[src/rtl/mips_pkg.sv]
// ---------------------------------------------------------------------------
// mips_pkg
//   Shared definitions for the MIPS instruction-fetch front end.
//   - ADDR_W_DEF / DATA_W_DEF : default PC and instruction widths
//   - NOP_INSTR               : encoding driven on the instruction output when
//                               the queue head is not valid
//   - fetch_entry_t           : one queue entry {instr, pc_plus4} at the
//                               default widths
//   - fetch_cnt_w()           : width of an occupancy counter for a depth
// ---------------------------------------------------------------------------
package mips_pkg;

  localparam int ADDR_W_DEF = 32;
  localparam int DATA_W_DEF = 32;

  localparam logic [31:0] NOP_INSTR = 32'h0000_0000;

  typedef struct packed {
    logic [DATA_W_DEF-1:0] instr;
    logic [ADDR_W_DEF-1:0] pc_plus4;
  } fetch_entry_t;

  // Counter must be able to hold the value DEPTH itself, not just DEPTH-1.
  function automatic int fetch_cnt_w(input int depth);
    return $clog2(depth + 1);
  endfunction

endpackage

[src/rtl/fetch_fifo.sv]
// ---------------------------------------------------------------------------
// fetch_fifo
//   Generic synchronous FIFO with a synchronous flush. Storage is a plain
//   array; the head entry is read combinationally from rd_ptr so the data
//   outputs come straight from storage registers.
//
//   Ports
//     clk          rising-edge clock
//     reset        synchronous active-high reset (empties the FIFO)
//     flush_i      synchronous flush, overrides push and pop
//     push_i       write push_data_i at the tail
//     push_data_i  entry to write
//     pop_i        discard the head entry
//     valid_o      head entry is valid (FIFO not empty)
//     pop_data_o   head entry, forced to zero when empty
//     count_o      current occupancy, 0..DEPTH
// ---------------------------------------------------------------------------
module fetch_fifo
  import mips_pkg::*;
#(
  parameter int DEPTH = 4,
  parameter int WIDTH = 64
) (
  input  logic                             clk,
  input  logic                             reset,
  input  logic                             flush_i,
  input  logic                             push_i,
  input  logic [WIDTH-1:0]                 push_data_i,
  input  logic                             pop_i,
  output logic                             valid_o,
  output logic [WIDTH-1:0]                 pop_data_o,
  output logic [fetch_cnt_w(DEPTH)-1:0]    count_o
);

  localparam int PTR_W = $clog2(DEPTH);
  localparam int CNT_W = fetch_cnt_w(DEPTH);

  logic [WIDTH-1:0] mem_q [DEPTH];

  logic [PTR_W-1:0] rd_ptr_q, rd_ptr_d;
  logic [PTR_W-1:0] wr_ptr_q, wr_ptr_d;
  logic [CNT_W-1:0] count_q,  count_d;

  logic wr_en;
  logic rd_en;

  // A flush cancels whatever else happens this cycle.
  assign wr_en = push_i & ~flush_i;
  assign rd_en = pop_i  & ~flush_i & (count_q != '0);

  always_comb begin
    rd_ptr_d = rd_ptr_q;
    wr_ptr_d = wr_ptr_q;
    count_d  = count_q;
    if (flush_i) begin
      rd_ptr_d = '0;
      wr_ptr_d = '0;
      count_d  = '0;
    end else begin
      // DEPTH is a power of two, so pointer wrap is natural overflow.
      if (wr_en) wr_ptr_d = wr_ptr_q + PTR_W'(1);
      if (rd_en) rd_ptr_d = rd_ptr_q + PTR_W'(1);
      case ({wr_en, rd_en})
        2'b10:   count_d = count_q + CNT_W'(1);
        2'b01:   count_d = count_q - CNT_W'(1);
        default: count_d = count_q;
      endcase
    end
  end

  always_ff @(posedge clk) begin
    if (reset) begin
      rd_ptr_q <= '0;
      wr_ptr_q <= '0;
      count_q  <= '0;
    end else begin
      rd_ptr_q <= rd_ptr_d;
      wr_ptr_q <= wr_ptr_d;
      count_q  <= count_d;
    end
  end

  // Storage carries no reset; stale contents are masked by valid_o.
  always_ff @(posedge clk) begin
    if (wr_en) begin
      mem_q[wr_ptr_q] <= push_data_i;
    end
  end

  assign valid_o    = (count_q != '0);
  assign pop_data_o = valid_o ? mem_q[rd_ptr_q] : '0;
  assign count_o    = count_q;

endmodule

[src/rtl/fetch_queue.sv]
// ---------------------------------------------------------------------------
// fetch_queue
//   Instruction-fetch front end for the 5-stage MIPS pipeline. Holds the
//   fetch PC, issues reads to a one-cycle-latency instruction memory, and
//   buffers returned words in a DEPTH-entry queue that feeds IF/ID. A credit
//   rule keeps requests in flight from ever overflowing the queue; a taken
//   branch flushes the queue, drops any returning word and redirects fetch.
//
//   Ports
//     clk           rising-edge clock
//     reset         synchronous active-high reset
//     imem_req      instruction-memory read request this cycle
//     imem_addr     read address (always the current fetch PC)
//     imem_rdata    read data, valid the cycle after imem_req
//     out_valid     queue head valid
//     out_ready     IF/ID accepts the head (not held)
//     out_instr     head instruction (NOP when out_valid = 0)
//     out_pc_plus4  head PC + 4 (zero when out_valid = 0)
//     redirect      taken branch from ID
//     redirect_pc   branch target
//     count         current queue occupancy
// ---------------------------------------------------------------------------
module fetch_queue
  import mips_pkg::*;
#(
  parameter int                 ADDR_W   = ADDR_W_DEF,
  parameter int                 DATA_W   = DATA_W_DEF,
  parameter int                 DEPTH    = 4,
  parameter logic [ADDR_W-1:0]  RESET_PC = '0
) (
  input  logic                           clk,
  input  logic                           reset,
  output logic                           imem_req,
  output logic [ADDR_W-1:0]              imem_addr,
  input  logic [DATA_W-1:0]              imem_rdata,
  output logic                           out_valid,
  input  logic                           out_ready,
  output logic [DATA_W-1:0]              out_instr,
  output logic [ADDR_W-1:0]              out_pc_plus4,
  input  logic                           redirect,
  input  logic [ADDR_W-1:0]              redirect_pc,
  output logic [fetch_cnt_w(DEPTH)-1:0]  count
);

  localparam int CNT_W   = fetch_cnt_w(DEPTH);
  localparam int CRED_W  = CNT_W + 1;
  localparam int ENTRY_W = DATA_W + ADDR_W;

  logic [ADDR_W-1:0] fetch_pc_q, fetch_pc_d;
  logic [ADDR_W-1:0] tag_q,      tag_d;
  logic              inflight_q, inflight_d;

  logic [ADDR_W-1:0]  pc_plus4;
  logic [CRED_W-1:0]  occupancy;
  logic [CRED_W-1:0]  limit;
  logic               issue;
  logic               pop;
  logic               push;

  logic [ENTRY_W-1:0] push_entry;
  logic [ENTRY_W-1:0] head_entry;
  logic               head_valid;
  logic [CNT_W-1:0]   fifo_count;

  // A branch in ID means the head belongs to the wrong path: never hand it on.
  assign pop = head_valid & out_ready & ~redirect;

  // Credit rule: entries held plus words still returning must leave room,
  // counting the slot freed by a pop this cycle. One extra bit keeps
  // DEPTH + 1 representable.
  assign occupancy = CRED_W'(fifo_count) + CRED_W'(inflight_q);
  assign limit     = CRED_W'(DEPTH) + CRED_W'(pop);
  assign issue     = ~reset & ~redirect & (occupancy < limit);

  assign pc_plus4 = fetch_pc_q + ADDR_W'(4);

  // A response arriving alongside a redirect is from the old path; drop it.
  assign push       = inflight_q & ~redirect;
  assign push_entry = {imem_rdata, tag_q};

  always_comb begin
    fetch_pc_d = fetch_pc_q;
    tag_d      = tag_q;
    inflight_d = issue;
    if (redirect) begin
      fetch_pc_d = redirect_pc;
    end else if (issue) begin
      fetch_pc_d = pc_plus4;
      tag_d      = pc_plus4;
    end
  end

  always_ff @(posedge clk) begin
    if (reset) begin
      fetch_pc_q <= RESET_PC;
      tag_q      <= '0;
      inflight_q <= 1'b0;
    end else begin
      fetch_pc_q <= fetch_pc_d;
      tag_q      <= tag_d;
      inflight_q <= inflight_d;
    end
  end

  fetch_fifo #(
    .DEPTH (DEPTH),
    .WIDTH (ENTRY_W)
  ) u_fifo (
    .clk         (clk),
    .reset       (reset),
    .flush_i     (redirect),
    .push_i      (push),
    .push_data_i (push_entry),
    .pop_i       (pop),
    .valid_o     (head_valid),
    .pop_data_o  (head_entry),
    .count_o     (fifo_count)
  );

  assign imem_req     = issue;
  assign imem_addr    = fetch_pc_q;
  assign out_valid    = head_valid;
  assign out_instr    = head_valid ? head_entry[ADDR_W +: DATA_W] : DATA_W'(NOP_INSTR);
  assign out_pc_plus4 = head_entry[ADDR_W-1:0];
  assign count        = fifo_count;

endmodule

[config.mk]
export PLATFORM = asap7
export DESIGN_NAME = fetch_queue
export DESIGN_NICKNAME = d
export VERILOG_FILES = /design/src/rtl/mips_pkg.sv /design/src/rtl/fetch_fifo.sv /design/src/rtl/fetch_queue.sv
export SDC_FILE = /design/constraint.sdc
export NUM_CORES = 1
export LEC_CHECK = 0
export BUFFER_PORTS_ARGS = -buffer_cell BUFx4_ASAP7_75t_R
export CORE_MARGIN = 1
export CORE_UTILIZATION = 64
export CORNER = TC
export CTS_BUF_LIST = BUFx4_ASAP7_75t_R BUFx8_ASAP7_75t_R BUFx16f_ASAP7_75t_R
export DETAILED_ROUTE_END_ITERATION = 16
export GPL_TIMING_DRIVEN = 0
export PLACE_DENSITY = 0.84
export SKIP_CTS_REPAIR_TIMING = 1
export SYNTH_ARGS = -nofsm -noshare
export SYNTH_HDL_FRONTEND = slang
export SYNTH_SLANG_ARGS = --single-unit
[constraint.sdc]
# times in ps, capacitances in fF
create_clock -name clk -period 850 [get_ports clk]
set_clock_uncertainty 15 [all_clocks]
set_input_delay 85 -clock clk [delete_from_list [all_inputs] [get_ports clk]]
set_output_delay 85 -clock clk [all_outputs]
set_load 2 [all_outputs]
# After elaboration in Yosys (flattened, before gate mapping)
# Memory sizes are Yosys's and may differ from the RTL's. A register that Yosys moved wholly into a read port is not among the register bits.
# Index checks and enable logic that the tools add are counted.
# W data, S select, Z words.
# op_classes
n_eq_ne,2
mul,0
reduce_logical,5
n_lt_le_gt_ge,1
shifts,0
div,0
n_addsub,7
bitwise_logic,10
n_mux,9
# op_table
cell,count
$mux W32,3
$mux W64,1
$add A32 B3 Y32 const B,1
$and A1 B1 Y1,8
$pmux W3 S2,1
$add A2 B1 Y2 const B,2
$add A3 B1 Y4,1
$add A3 B1 Y4 const A,1
$lt A4 B4 Y1,1
$mux W2,2
$reduce_bool A2 Y1,2
$add A3 B1 Y3 const B,1
$reduce_bool A3 Y1,1
$sub A3 B1 Y3 const B,1
$eq A2 B1 Y1 const B,1
$eq A2 B2 Y1 const B,1
$mux W1,2
$not A1 Y1,2
$reduce_and A2 Y1,1
$reduce_or A2 Y1,1
# totals
latchBits,0
reg_bits,72
out_inout_bits,101
in_bits,68
n_memories,1
ramBits,256
elab_cells,41
romBits,0
# memory_table
memory,depth,width,read_ports,rd_ports_with_merged_regs,write_ports,line_no,source
u_fifo.mem_q,4,64,1,1,1,fetch_fifo.sv:38,logic [WIDTH-1:0] mem_q [DEPTH];

# Longest topological paths before layout
# logic_depth
word_depth,8
depth_mapped,9
mapped_depth_nobuf,6

# Cells and area by module
# A second synthesis with hierarchy kept.
# unflattened
cells_unflattened,1835
area_unflattened_um2,235.598
# by_module_without_submodules
module,cells_each,area_per_inst_um2,n_inst
fetch_fifo,1372,181.477,1
fetch_queue,463,54.121,1

# Least setup slack after synthesis
# OpenSTA, ideal clock, no wires.
# synth_timing
path_kind,input -> output
startpoint,in redirect
endpoint,out imem_req
required_ps,750.0
path_slack_ps,480.0
path_buffers,3
stages,7
arrival_time_ps,270.0
path_cell_list,BUFx3 -> INVx1 -> AOI22x1 -> OR4x1 -> BUFx6f -> INVx3 -> BUFx3
# synth_between
elab_chain_len,5
elab_cells_between_ends,6
classes_between,add/sub: 1; order compare: 1; bitwise: 4
# synth_lines
element,line_no,source
from (decl),fetch_queue.sv:40,"input logic redirect,"
$not A1 Y1 (no line) (*),--,
$and A1 B1 Y1,fetch_queue.sv:66,assign pop = head_valid & out_ready & ~redirect;
$add A3 B1 Y4,fetch_queue.sv:72,assign limit = CRED_W'(DEPTH) + CRED_W'(pop);
$lt A4 B4 Y1,fetch_queue.sv:73,assign issue = ~reset & ~redirect & (occupancy < limit);
$and A1 B1 Y1 (*),fetch_queue.sv:73,
to (decl),fetch_queue.sv:33,"output logic imem_req,"
# Mark *: on every way between the ends. The rest lies on a longest branch, timed or not.

# Worst setup path after layout
# layout_timing
startpoint,reg u_fifo.count_q[0] (netlist: u_fifo.count_o[0])
endpoint,out imem_req
# layout_between
elab_chain_len,6
elab_cells_between_ends,7
classes_between,add/sub: 2; order compare: 1; bitwise: 3; reduce/logical: 1
# layout_lines
element,line_no,source
from (decl),fetch_fifo.sv:42,"logic [CNT_W-1:0] count_q, count_d;"
from (signal assigned),fetch_fifo.sv:79,count_q <= count_d;
$reduce_bool A3 Y1,fetch_fifo.sv:90,assign valid_o = (count_q != '0);
$and A1 B1 Y1 (2 in a row),fetch_queue.sv:66,
$add A3 B1 Y4,fetch_queue.sv:72,
$lt A4 B4 Y1 (*),fetch_queue.sv:73,
$and A1 B1 Y1 (*),fetch_queue.sv:73,
# Marked as above.

==> results.py <==
metrics = {
    "run_status": {
        "outcome": "complete, no violations",
    },
    "clock_tree": {
        "cts_root_buffer": "BUFx4",
        "cts_sinks": 330,
        "cts_tree": "built",
        "clkTransAtPathRegs_ps": 15,
        "clk_latency_ps": 98,
        "clockBufferDepth": 3,
        "cts_made_buffers": 39,
        "cts_max_level": 2,
    },
    "routing": {
        "wl_m4_um": 598,
        "drt_iter0_drc": 384,
        "num_vias": 16656,
        "wl_per_cell_um": 2.38,
        "viasPerCell": 7.70,
        "m2Wirelength_um": 1840,
        "drc": 0,
        "postRouteAntennaNets": 0,
        "wl_um": 5150,
        "drt_pass1_iterations": 4,
        "dr_wl_m3_um": 2570,
    },
    "global_route": {
        "top_usage_layer": "M2",
        "overflow": 0,
        "grt.m4_usage_pct": 3.45,
        "grt_max_degree": 13,
        "grt_pass1_wl_um": 7880,
        "grt_usage_pct": 14.1,
        "use_m3_pct": 30.0,
        "grt_pass1_vias": 15113,
        "grtUsagem2_pct": 32.3,
    },
    "place": {
        "globalplace.congestion": 0.581,
        "hpwl_um": 3710,
        "portBuffers": 166,
        "place_ws_ps": 417,
    },
    "die": {
        "start_util_pct": 64.8,
        "die_width_um": 20.8,
        "io_pins": 169,
        "rows": 69,
        "die_area_sq_um": 434,
        "core_area_sq_um": 350,
        "die_y_um": 20.8,
    },
    "timing": {
        "finalHoldViolations": 0,
        "fin_ws_ps": 353,
        "finalSetupViolations": 0,
        "worst_pin_slew_ps": 82.3,
        "maxSlewHeadroom_pct": 74.3,
        "whs_ps": 4.88,
        "min_period_ps": 497,
        "fin_crit_sh_pct": 58.5,
        "fin_tns_setup_ps": 0,
        "rsz0062_at_grt": "no",
        "max_freq_ghz": 2.01,
        "finalMaxSlewViolations": 0,
    },
    "worst_hold_path": {
        "hp-class": "in -> reg",
    },
    "power": {
        "finalPower_mw": 1.14,
        "leakagePower_nw": 254,
        "p_per_area_nw_per_um2": 4420,
        "worst_ir_drop_vdd_mv": 1.37,
    },
    "synthesis": {
        "synth.top_cells.by_area": "DFFHQNx1, NAND2x1, OA211x2, OA21x2, AO21x1",
        "yosysSeqAreaShare_pct": 42.4,
        "synth_seq_cells": 330,
        "synth_top_area_share_pct": 42.4,
        "synth_top_cell_by_area": "DFFHQNx1",
        "syn_area_sq_um": 227,
        "post_synth.cell_area_avg_sq_um": 0.128,
        "synthCells": 1778,
        "ys_warn_count": 1,
        "synthesis.nets": 1846,
        "yosys.cell_types.count": 34,
    },
    "final_layout": {
        "layout_common_cells": "DFFHQNx1, NAND2x1, BUFx4",
        "n_antenna_cell": 0,
        "utilization_pct": 73.9,
        "mostFrequentLayoutCell": "DFFHQNx1",
        "layout-drive-gt1-share_pct": 42.2,
        "nets": 2070,
        "area_growth_pct": 14.1,
    },
    "critical_path": {
        "cp.arrival_ps": 397,
        "startpoint": "u_fifo.count_o[0]$_SDFFE_PP0P_",
        "r2r_slack_ps": 498,
        "reg2reg_from": "imem_addr[6]$_SDFFE_PP0P_",
        "r2r-end": "tag_q[26]$_SDFFE_PP0P_",
        "setup.worst_path.end_class": "primary output",
        "cp_max_fo": 10,
        "reg2reg_depth": 6,
        "required_ps": 750,
        "critPathLaunchType": "flop",
        "endpoint": "imem_req",
        "crit_type": "reg -> out",
    },
    "flow_run": {
        "drv_cap": 0,
    },
}
[cell families (layout without fill, tap and decap cells)]
kind of cell	Yosys count	in the layout	share of synthesized area, %
XOR/XNOR	19	19	1.34
flip-flops	330	330	42.4
AND/OR/NAND/NOR	550	550	21.6
buffers and inverters	317	564	7.96
AO/OA/AOI/OAI	562	562	26.7
[layout make-up]
cell class	instances	area, sq um
Buffer	137	10.1
Clock buffer	60	9.40
Clock inverter	4	0.292
Fill cell	1779	91.4
Inverter	180	7.90
Multi-Input combinational cell	1131	112
Sequential cell	330	96.2
Tap cell	138	4.02
Timing Repair Buffer	183	18.2
[report_power, final]
part	switching, mW	total (mW)	internal (mW)	leakage (nW)
clock	0.160	0.370	0.210	12.8
sequential	0.0446	0.582	0.538	74.5
combinational	0.0752	0.189	0.114	166
total	0.280	1.14	0.862	254
[worst max-delay path: stages (launching register included)]
cell and delay (ps):
DFFHQNx1 51, BUFx3 28, AND3x1 37, NOR2x1 25
OR4x1 45, BUFx6f 24, INVx3 18, BUFx3 35
BUFx4 34
[cell usage after synthesis (all sizes together)]
master  count
AOI221      1
OR2        23
NOR3        3
AOI21      63
OA21      148
INV       180
AO22       14
AND2      128
OA211     143
OAI22       2
OAI21      12
OR4        16
AO221       5
XOR2        4
OR5         3
NOR2      104
XNOR2      15
BUF       137
AND3       15
DFFHQN    330
AO31        3
AO32       10
OA31        2
NAND3       3
NAND2     218
AO211       1
AO21      148
OR3        37
AOI22      10
[worst min path at each step]
stage | start | depth (start not counted) | to | slack, ps
floorplan | u_fifo.mem_q[0][13]$_DFFE_PP_ | 1 | u_fifo.mem_q[0][13]$_DFFE_PP_ | 38
global placement | u_fifo.mem_q[1][6]$_DFFE_PP_ | 1 | u_fifo.mem_q[1][6]$_DFFE_PP_ | 39
detailed placement | u_fifo.mem_q[1][24]$_DFFE_PP_ | 1 | u_fifo.mem_q[1][24]$_DFFE_PP_ | 40
CTS | redirect_pc[27] | 3 | imem_addr[27]$_SDFFE_PP0P_ | -1
global route | imem_rdata[2] | 2 | u_fifo.mem_q[0][34]$_DFFE_PP_ | 0.2
finish | imem_rdata[4] | 2 | u_fifo.mem_q[1][36]$_DFFE_PP_ | 5
[metal layers]
metal | part of all wire (%) | vias up
M7 | 0 | -
M6 | 0 | 0
M5 | 2.7 | 0
M4 | 12 | 161
M3 | 50 | 1192
M2 | 36 | 8949
M1 | - | 6354
[flip-flops by register name, indices dropped and copies added, names as in the netlist, named ones only]
name	flops
u_fifo.mem_q	256
u_fifo.count_o	3
u_fifo.rd_ptr_q	2
tag_q	32
u_fifo.wr_ptr_q	2
inflight_q	1
imem_addr	32
[metrics by stage]
stage	cells	cell area (sq um)
after floorplan	1778	227
after global placement	2082	248
after detailed placement	2082	248
after CTS	2146	257
after global routing	2163	259
final	2163	259
No activity file was read; power rests on OpenSTA's default activity.
